### src/rtl/fetch_sequencer_if.sv
// Bundle of control, ROM and IF/ID signals exchanged between the fetch
// sequencer and the rest of the 9-bit pipelined CPU.
// master: the sequencer itself (drives ROM address and the IF/ID stage)
// slave : the surrounding pipeline / ROM (drives control and ROM data)
interface fetch_sequencer_if #(
    parameter int PC_W   = 16,
    parameter int INST_W = 9
);
    logic              start;
    logic              stall;
    logic              redirect_valid;
    logic [PC_W-1:0]   redirect_pc;
    logic [INST_W-1:0] rom_inst;
    logic [PC_W-1:0]   rom_pc;
    logic              if_valid;
    logic [INST_W-1:0] if_inst;
    logic [PC_W-1:0]   if_pc;
    logic              running;
    logic              halted;
    logic [15:0]       fetch_count;

    modport master (
        input  start, stall, redirect_valid, redirect_pc, rom_inst,
        output rom_pc, if_valid, if_inst, if_pc, running, halted, fetch_count
    );

    modport slave (
        output start, stall, redirect_valid, redirect_pc, rom_inst,
        input  rom_pc, if_valid, if_inst, if_pc, running, halted, fetch_count
    );
endinterface

### src/rtl/fetch_sequencer.sv
// Program-counter sequencer and IF/ID register. Presents pc to a
// combinational instruction ROM, latches the returned word with its PC,
// and handles start, decode stall, redirect/flush and halt detection.
// rom_pc is taken straight from the PC register, so there is never a
// combinational path from inputs back through the ROM.
module fetch_sequencer #(
    parameter int              PC_W     = 16,
    parameter int              INST_W   = 9,
    parameter logic [PC_W-1:0] START_PC = PC_W'(1),
    parameter logic [4:0]      HALT_OP  = 5'b11010
) (
    input  logic               clk,
    input  logic               rst_n,
    fetch_sequencer_if.master  bus
);

    typedef enum logic [1:0] {
        IDLE   = 2'd0,
        RUN    = 2'd1,
        HALTED = 2'd2
    } state_t;

    state_t            state_reg, state_next;
    logic [PC_W-1:0]   pc_reg, pc_next;
    logic              if_valid_reg, if_valid_next;
    logic [INST_W-1:0] if_inst_reg, if_inst_next;
    logic [PC_W-1:0]   if_pc_reg, if_pc_next;
    logic [15:0]       fetch_count_reg, fetch_count_next;
    logic              running_reg, halted_reg;

    // Opcode field of the word currently returned by the ROM.
    logic [4:0] rom_opcode;
    logic       rom_is_halt;
    logic [15:0] fetch_count_inc;

    assign rom_opcode      = bus.rom_inst[INST_W-1 -: 5];
    assign rom_is_halt     = (rom_opcode == HALT_OP);
    assign fetch_count_inc = (fetch_count_reg == 16'hFFFF) ? fetch_count_reg
                                                           : fetch_count_reg + 16'd1;

    // State and IF/ID registers; running/halted are registered decodes of the next state.
    always_ff @(posedge clk) begin
        if (!rst_n) begin
            state_reg       <= IDLE;
            pc_reg          <= START_PC;
            if_valid_reg    <= 1'b0;
            if_inst_reg     <= '0;
            if_pc_reg       <= '0;
            fetch_count_reg <= 16'd0;
            running_reg     <= 1'b0;
            halted_reg      <= 1'b0;
        end else begin
            state_reg       <= state_next;
            pc_reg          <= pc_next;
            if_valid_reg    <= if_valid_next;
            if_inst_reg     <= if_inst_next;
            if_pc_reg       <= if_pc_next;
            fetch_count_reg <= fetch_count_next;
            running_reg     <= (state_next == RUN);
            halted_reg      <= (state_next == HALTED);
        end
    end

    // Next-state: redirect beats start out of HALTED; start is ignored while running.
    always_comb begin
        state_next = state_reg;
        case (state_reg)
            IDLE: begin
                if (bus.start) begin
                    state_next = RUN;
                end
            end
            RUN: begin
                if (!bus.redirect_valid && !bus.stall && rom_is_halt) begin
                    state_next = HALTED;
                end
            end
            HALTED: begin
                if (bus.redirect_valid || bus.start) begin
                    state_next = RUN;
                end
            end
            default: begin
                state_next = IDLE;
            end
        endcase
    end

    // Datapath next values: priority redirect > stall > fetch while running.
    always_comb begin
        pc_next          = pc_reg;
        if_valid_next    = if_valid_reg;
        if_inst_next     = if_inst_reg;
        if_pc_next       = if_pc_reg;
        fetch_count_next = fetch_count_reg;
        case (state_reg)
            IDLE: begin
                // Parked at the entry point with an empty IF/ID stage.
                pc_next       = START_PC;
                if_valid_next = 1'b0;
                if (bus.start) begin
                    fetch_count_next = 16'd0;
                end
            end
            RUN: begin
                if (bus.redirect_valid) begin
                    // Flush: the word at the old pc is discarded, IF/ID data keeps its value.
                    pc_next       = bus.redirect_pc;
                    if_valid_next = 1'b0;
                end else if (!bus.stall) begin
                    if_inst_next     = bus.rom_inst;
                    if_pc_next       = pc_reg;
                    if_valid_next    = 1'b1;
                    fetch_count_next = fetch_count_inc;
                    // The halt word itself is delivered; pc stays parked on it.
                    if (!rom_is_halt) begin
                        pc_next = pc_reg + PC_W'(1);
                    end
                end
            end
            HALTED: begin
                if (bus.redirect_valid) begin
                    // Halt was fetched in the shadow of a taken branch.
                    pc_next       = bus.redirect_pc;
                    if_valid_next = 1'b0;
                end else if (bus.start) begin
                    pc_next          = START_PC;
                    if_valid_next    = 1'b0;
                    fetch_count_next = 16'd0;
                end else if (!bus.stall) begin
                    // Decode has consumed the halt word.
                    if_valid_next = 1'b0;
                end
            end
            default: begin
                pc_next       = START_PC;
                if_valid_next = 1'b0;
            end
        endcase
    end

    assign bus.rom_pc      = pc_reg;
    assign bus.if_valid    = if_valid_reg;
    assign bus.if_inst     = if_inst_reg;
    assign bus.if_pc       = if_pc_reg;
    assign bus.running     = running_reg;
    assign bus.halted      = halted_reg;
    assign bus.fetch_count = fetch_count_reg;

endmodule

### src/flat_wrapper.sv
// flat-port wrapper written by rule: the top's interface ports become plain ports
module fetch_sequencer_flat 
#(
    parameter int              PC_W     = 16,
    parameter int              INST_W   = 9,
    parameter logic [PC_W-1:0] START_PC = PC_W'(1),
    parameter logic [4:0]      HALT_OP  = 5'b11010
)
  (clk, rst_n, bus_start, bus_stall, bus_redirect_valid, bus_redirect_pc, bus_rom_inst, bus_rom_pc, bus_if_valid, bus_if_inst, bus_if_pc, bus_running, bus_halted, bus_fetch_count);
  fetch_sequencer_if #(.PC_W(PC_W), .INST_W(INST_W)) bus_i ();
  input  logic clk;
  input  logic rst_n;
  input wire logic [$bits(bus_i.start)-1:0] bus_start;
  input wire logic [$bits(bus_i.stall)-1:0] bus_stall;
  input wire logic [$bits(bus_i.redirect_valid)-1:0] bus_redirect_valid;
  input wire logic [$bits(bus_i.redirect_pc)-1:0] bus_redirect_pc;
  input wire logic [$bits(bus_i.rom_inst)-1:0] bus_rom_inst;
  output wire logic [$bits(bus_i.rom_pc)-1:0] bus_rom_pc;
  output wire logic [$bits(bus_i.if_valid)-1:0] bus_if_valid;
  output wire logic [$bits(bus_i.if_inst)-1:0] bus_if_inst;
  output wire logic [$bits(bus_i.if_pc)-1:0] bus_if_pc;
  output wire logic [$bits(bus_i.running)-1:0] bus_running;
  output wire logic [$bits(bus_i.halted)-1:0] bus_halted;
  output wire logic [$bits(bus_i.fetch_count)-1:0] bus_fetch_count;
  assign bus_i.start = bus_start;
  assign bus_i.stall = bus_stall;
  assign bus_i.redirect_valid = bus_redirect_valid;
  assign bus_i.redirect_pc = bus_redirect_pc;
  assign bus_i.rom_inst = bus_rom_inst;
  assign bus_rom_pc = bus_i.rom_pc;
  assign bus_if_valid = bus_i.if_valid;
  assign bus_if_inst = bus_i.if_inst;
  assign bus_if_pc = bus_i.if_pc;
  assign bus_running = bus_i.running;
  assign bus_halted = bus_i.halted;
  assign bus_fetch_count = bus_i.fetch_count;
  fetch_sequencer #(.PC_W(PC_W), .INST_W(INST_W), .START_PC(START_PC), .HALT_OP(HALT_OP)) u_core (.clk(clk), .rst_n(rst_n), .bus(bus_i));
endmodule
### config.mk
export PLATFORM = asap7
export DESIGN_NAME = fetch_sequencer_flat
export DESIGN_NICKNAME = d
export VERILOG_FILES = /design/src/rtl/fetch_sequencer_if.sv /design/src/rtl/fetch_sequencer.sv /design/src/flat_wrapper.sv
export SDC_FILE = /design/constraint.sdc
export NUM_CORES = 1
export LEC_CHECK = 0
export BUFFER_PORTS_ARGS = -buffer_cell BUFx2_ASAP7_75t_R
export CAP_MARGIN = 20
export CORE_UTILIZATION = 25
export CORNER = TC
export DETAILED_ROUTE_END_ITERATION = 12
export GPL_ROUTABILITY_DRIVEN = 1
export PLACE_DENSITY = 0.48
export SLEW_MARGIN = 20
export SYNTH_ARGS = -nofsm -noshare
export SYNTH_HDL_FRONTEND = slang
export SYNTH_SLANG_ARGS = --single-unit
### constraint.sdc
# times in ps, capacitances in fF
create_clock -name clk -period 980 [get_ports clk]
set_input_delay 98 -clock clk [delete_from_list [all_inputs] [get_ports clk]]
set_output_delay 98 -clock clk [all_outputs]
set_load 1 [all_outputs]
After elaboration in Yosys (flattened, before gate mapping)
Index checks and enable logic that the tools add are counted.
{"block": "totals", "out_inout_bits": 60, "regBits": 62}
{"block": "classes", "eq_ne": 14, "muxes": 22, "n_reduce_logical": 11, "n_addsub": 2, "n_bitwise": 2}
{"operator": "2-to-1 mux 16 bit", "n": 10}
{"operator": "case mux 16 bit (3 select lines)", "n": 1}
{"operator": "adder 16 x 1 -> 16 bit (second input constant)", "n": 2}
{"operator": "case mux 16 bit (2 select lines)", "n": 1}
{"operator": "equality test 16 bit (second input constant)", "n": 1}
{"operator": "inequality test 3 bit (second input constant)", "n": 3}
{"operator": "inequality test 2 bit (second input constant)", "n": 4}
{"operator": "2-to-1 mux 2 bit", "n": 3}
{"operator": "case mux 2 bit (3 select lines)", "n": 1}
{"operator": "AND reduction 3 bit", "n": 2}
{"operator": "equality test 5 bit (second input constant)", "n": 1}
{"operator": "2-to-1 mux 1 bit", "n": 5}
{"operator": "AND reduction 5 bit", "n": 1}
{"operator": "equality test 2 x 1 -> 1 bit (second input constant)", "n": 2}
{"operator": "equality test 2 bit (second input constant)", "n": 2}
{"operator": "inequality test 4 bit (second input constant)", "n": 1}
{"operator": "nonzero test 3 bit", "n": 1}
{"operator": "logical AND 1 bit", "n": 2}
{"operator": "zero test 1 bit", "n": 2}
{"operator": "zero test 2 bit", "n": 1}
{"operator": "NOT 1 bit", "n": 2}
{"operator": "case mux 1 bit (2 select lines)", "n": 1}
{"operator": "AND reduction 2 bit", "n": 1}
{"operator": "logical OR 1 bit", "n": 1}

Depth between registers and ports, before layout
{"block": "depth", "word_depth": 6, "ltp_mapped": 8, "depth_no_buf": 6}

Worst setup path before layout
Ideal clock, no wire load.
{"block": "synth_path", "kind": "input port to flip-flop", "startpoint": "input port bus_redirect_valid", "endpoint": "register u_core.pc_reg[0], in the netlist u_core.bus.rom_pc[0]", "required_time_ps": 961.2, "path_buffers": 3, "path_stages": 8, "t_arrival_ps": 321.4, "path_slack_ps": 639.8, "cell_sequence": "BUFx2 > OR2x2 > OR3x1 > AO22x1 > BUFx2 > BUFx2 > OA211x2 > INVx1"}
{"block": "synth_via", "elab_chain_cells": 2}
{"element": "start: declaration", "line_no": "flat_wrapper.sv:15", "text": "input wire logic [$bits(bus_i.redirect_valid)-1:0] bus_redirect_valid;"}
{"element": "inequality test 3 bit (no source line) (tied with other cells)"}
{"element": "AND reduction 3 bit (no source line) or case mux 16 bit (2 select lines) (tied branches)"}
{"element": "end signal: assignment", "line_no": "fetch_sequencer.sv:54", "text": "pc_reg <= pc_next;"}
{"element": "end: declaration", "line_no": "fetch_sequencer.sv:24", "text": "logic [PC_W-1:0] pc_reg, pc_next;"}
Parallel ways exist; a longest one is shown, timed or not.
A chain may end at the register's enable or synchronous reset.

Worst setup path after layout
{"block": "layout_path", "startpoint": "register u_core.state_reg[1]", "endpoint": "register u_core.pc_reg[12], in the netlist u_core.bus.rom_pc[12]"}
{"block": "layout_via", "elab_chain_cells": 3}
{"element": "start: declaration", "line_no": "fetch_sequencer.sv:23", "text": "state_t state_reg, state_next;"}
{"element": "start signal: assignment", "line_no": "fetch_sequencer.sv:53", "text": "state_reg <= state_next;"}
{"element": "equality test 2 x 1 -> 1 bit or equality test 2 bit (tied branches)", "line_no": "fetch_sequencer.sv:96", "text": "case (state_reg)"}
{"element": "inequality test 3 bit (no source line)"}
{"element": "AND reduction 3 bit (no source line)"}
Parallel ways exist; a longest one is shown, timed or not.

==> flow_metrics.tcl <==
set metrics [dict create \
    hpwl_um 777 \
    grt_pass1_wl_mm 1.69 \
    cap_violations 0 \
    die_h_um 15.3 \
    p_sw_frac 0.249 \
    synth.distinct_cells 28 \
    cp.depth 6 \
    netSwitchingPower_mw 0.0400 \
    gp_congestion 0.523 \
    yosysTopAreaCellShare 0.396 \
    cp-end-kind "flop" \
    vias 3644 \
    fin_skew_ps 3.96 \
    h-tree-depth 3 \
    crit_chain "INVx1, OR3x1, AO22x1, OA21x2, OAI21x1, OA211x2" \
    cp-endpoint "u_core.bus.rom_pc[12]" \
    cts_tree "built" \
    cts_buffers 9 \
    ir_drop_uv 935 \
    critPathSlowestCell "OR3x1" \
    io_buffers 89 \
    regArea_um2 17.5 \
    period_share 0.413 \
    detail-route-antenna-nets 0 \
    vias_per_cell 6.69 \
    drive_above_1_share 0.388 \
    cts_hold_buf 0 \
    r2r-end "u_core.bus.rom_pc[12]" \
    setup_slack_ps 575 \
    reg2reg_depth 6 \
    rrSetupSlack_ps 575 \
    detailedPlace.worstSlack_ps 537 \
    max_stage_delay_ps 109 \
    wire_per_inst_um 2.06 \
    pwr-share-seq 0.477 \
    yosys_warnings 1 \
    synth_largest_area_cell "DFFHQNx1" \
    finalHoldViolations 0 \
    clock-sinks 60 \
    globalRouteOverflowTotal 0 \
    start_kind "flop" \
    max-clock-path-buffers 2 \
    syn_nets 395 \
    tns_ps 0 \
    start_util 0.257 \
    period_minus_slack_ps 405 \
    global_route.usage.total 0.0588 \
    postCtsSetupRepairBufs 0 \
    diodes 0 \
    synth_area_leaders "DFFHQNx1, OA211x2, INVx1, OR3x1, AO21x1" \
    p_int_mw 0.120 \
    combPwrFrac 0.129 \
    first_global_vias 3289 \
    layout_commonest_cell "BUFx2" \
    grt_max_degree 68 \
    critPathLaunch "u_core.state_reg[1]" \
    root_buffer "BUFx4" \
    path_clk_slew_ps 20 \
    setup_viol 0 \
    fill_cells 830 \
    rsz0062_at_grt "false" \
    slew_violations 0 \
    dieArea_um2 234 \
    seq_area_frac_synth 0.396 \
    power_per_cell_area_nw_per_um2 2980 \
    area_growth_pct 21.9 \
    die_w_um 15.3 \
    final_cell_mix "BUFx2, INVx1, DFFHQNx1, OA211x2, OR3x1" \
    worstPathArrival_ps 462 \
    p_clk_frac 0.395 \
    required_ps 1037 \
    status "completed" \
    core_um2 171 \
    maxClockFrequency_ghz 2.47 \
    timing.rr.start "u_core.state_reg[1]" \
    path_delay_family "compound AO/OA/AOI/OAI gates" \
    crit_fanout 30 \
    clock_latency_ps 62 \
    crit_buf_inv 1 \
    first_pass_iters 4 \
    total_power_mw 0.160 \
    drt_iter0_markers 124 \
    relSlewSlack 0.285 \
    placementRows 48 \
    multi_input_area_um2 21.7 \
    nNetsFinal 474 \
    leakagePower_nw 49.6 \
    worst_slew_pin_slew_ps 229 \
    io_pins 90 \
    syn_avg_cell_area_um2 0.121 \
    netlist_instances 365 \
    netlist_area_um2 44.1 \
    ys_ff_latch 60 \
    final_util 0.314 \
    remaining_drc_errors 0 \
    hold_path_class "input port to flop" \
    whs_ps 66.0 \
    drt-total-wl_mm 1.12 \
    cts_resized 0 \
    crit_type "flop to flop" \
]
[power by group through the flow]
stage	sequential (mW)	combinational, mW	clock, mW
final	0.0765	0.0206	0.0633
after global routing	0.0766	0.0220	0.0672
after CTS	0.0765	0.0208	0.0648
after detailed placement	0.0795	0.0208	0
after global placement	0.0795	0.0207	0
after floorplan	0.0793	0.0154	0
[routing by layer]
metal  GRT usage  up-vias  wire length (µm)
M2         0.139     1951               477
M5        0.0239        0                51
M6             0        0                 0
M3        0.0974      218               473
M4        0.0307       40               119
M7             0        -                 0
M1             -     1435                 -
[metrics by stage]
step | area (µm²) | instances
2_1_floorplan | 44.1 | 365
3_3_place_gp | 51.8 | 529
3_5_place_dp | 51.8 | 529
4_1_cts | 53.8 | 545
5_1_grt | 53.8 | 545
6_report | 53.8 | 545
[worst min-delay path by stage]
stage	from	endpoint	depth (start not counted)
after floorplan	u_core.bus.fetch_count[14]	u_core.bus.fetch_count[14]	2
after global routing	bus_rom_inst[4]	u_core.bus.if_inst[4]	2
after detailed placement	u_core.bus.fetch_count[14]	u_core.bus.fetch_count[14]	2
after CTS	bus_redirect_pc[6]	u_core.bus.rom_pc[6]	3
final	bus_redirect_pc[6]	u_core.bus.rom_pc[6]	3
after global placement	u_core.bus.fetch_count[15]	u_core.bus.fetch_count[15]	2
[synthesized netlist by cell type]
master    instances
BUFx2            20
AO21x2            1
BUFx6f            1
XNOR2x1           1
AO221x1           3
OR2x2             6
OR4x1             7
AND3x1           13
OR5x1             4
NOR2x1            9
NOR3x1            4
OA21x2           12
OA211x2          36
AND2x2           12
INVx1            77
AO22x1            7
NAND2x1           4
XNOR2x2           1
AOI221x1          2
OA31x2            1
AOI22x1           1
OAI21x1           7
AO32x1           16
OR3x1            33
AO21x1           23
AND4x1            3
AOI21x1           1
DFFHQNx1         60
[worst reg2reg max path: stages (launching register included)]
cell and delay [ps]:
DFFHQNx1 68, INVx1 29, OR3x1 109, AO22x1 101
OA21x2 48, OAI21x1 10, OA211x2 36
[layout make-up]
cell class / instances / area share
Sequential cell: 60 / 0.325
Clock inverter: 2 / 0.00271
Tap cell: 96 / 0.0520
Clock buffer: 14 / 0.0339
Multi-Input combinational cell: 207 / 0.403
Timing Repair Buffer: 89 / 0.121
Inverter: 77 / 0.0626
[cell families after synthesis]
kind of cell           share of synthesized area
AO/OA/AOI/OAI                              0.282
XOR/XNOR                                 0.00760
buffers and inverters                      0.113
flip-flops                                 0.396
AND/OR/NAND/NOR                            0.201
(Power assumes the default switching activity.)
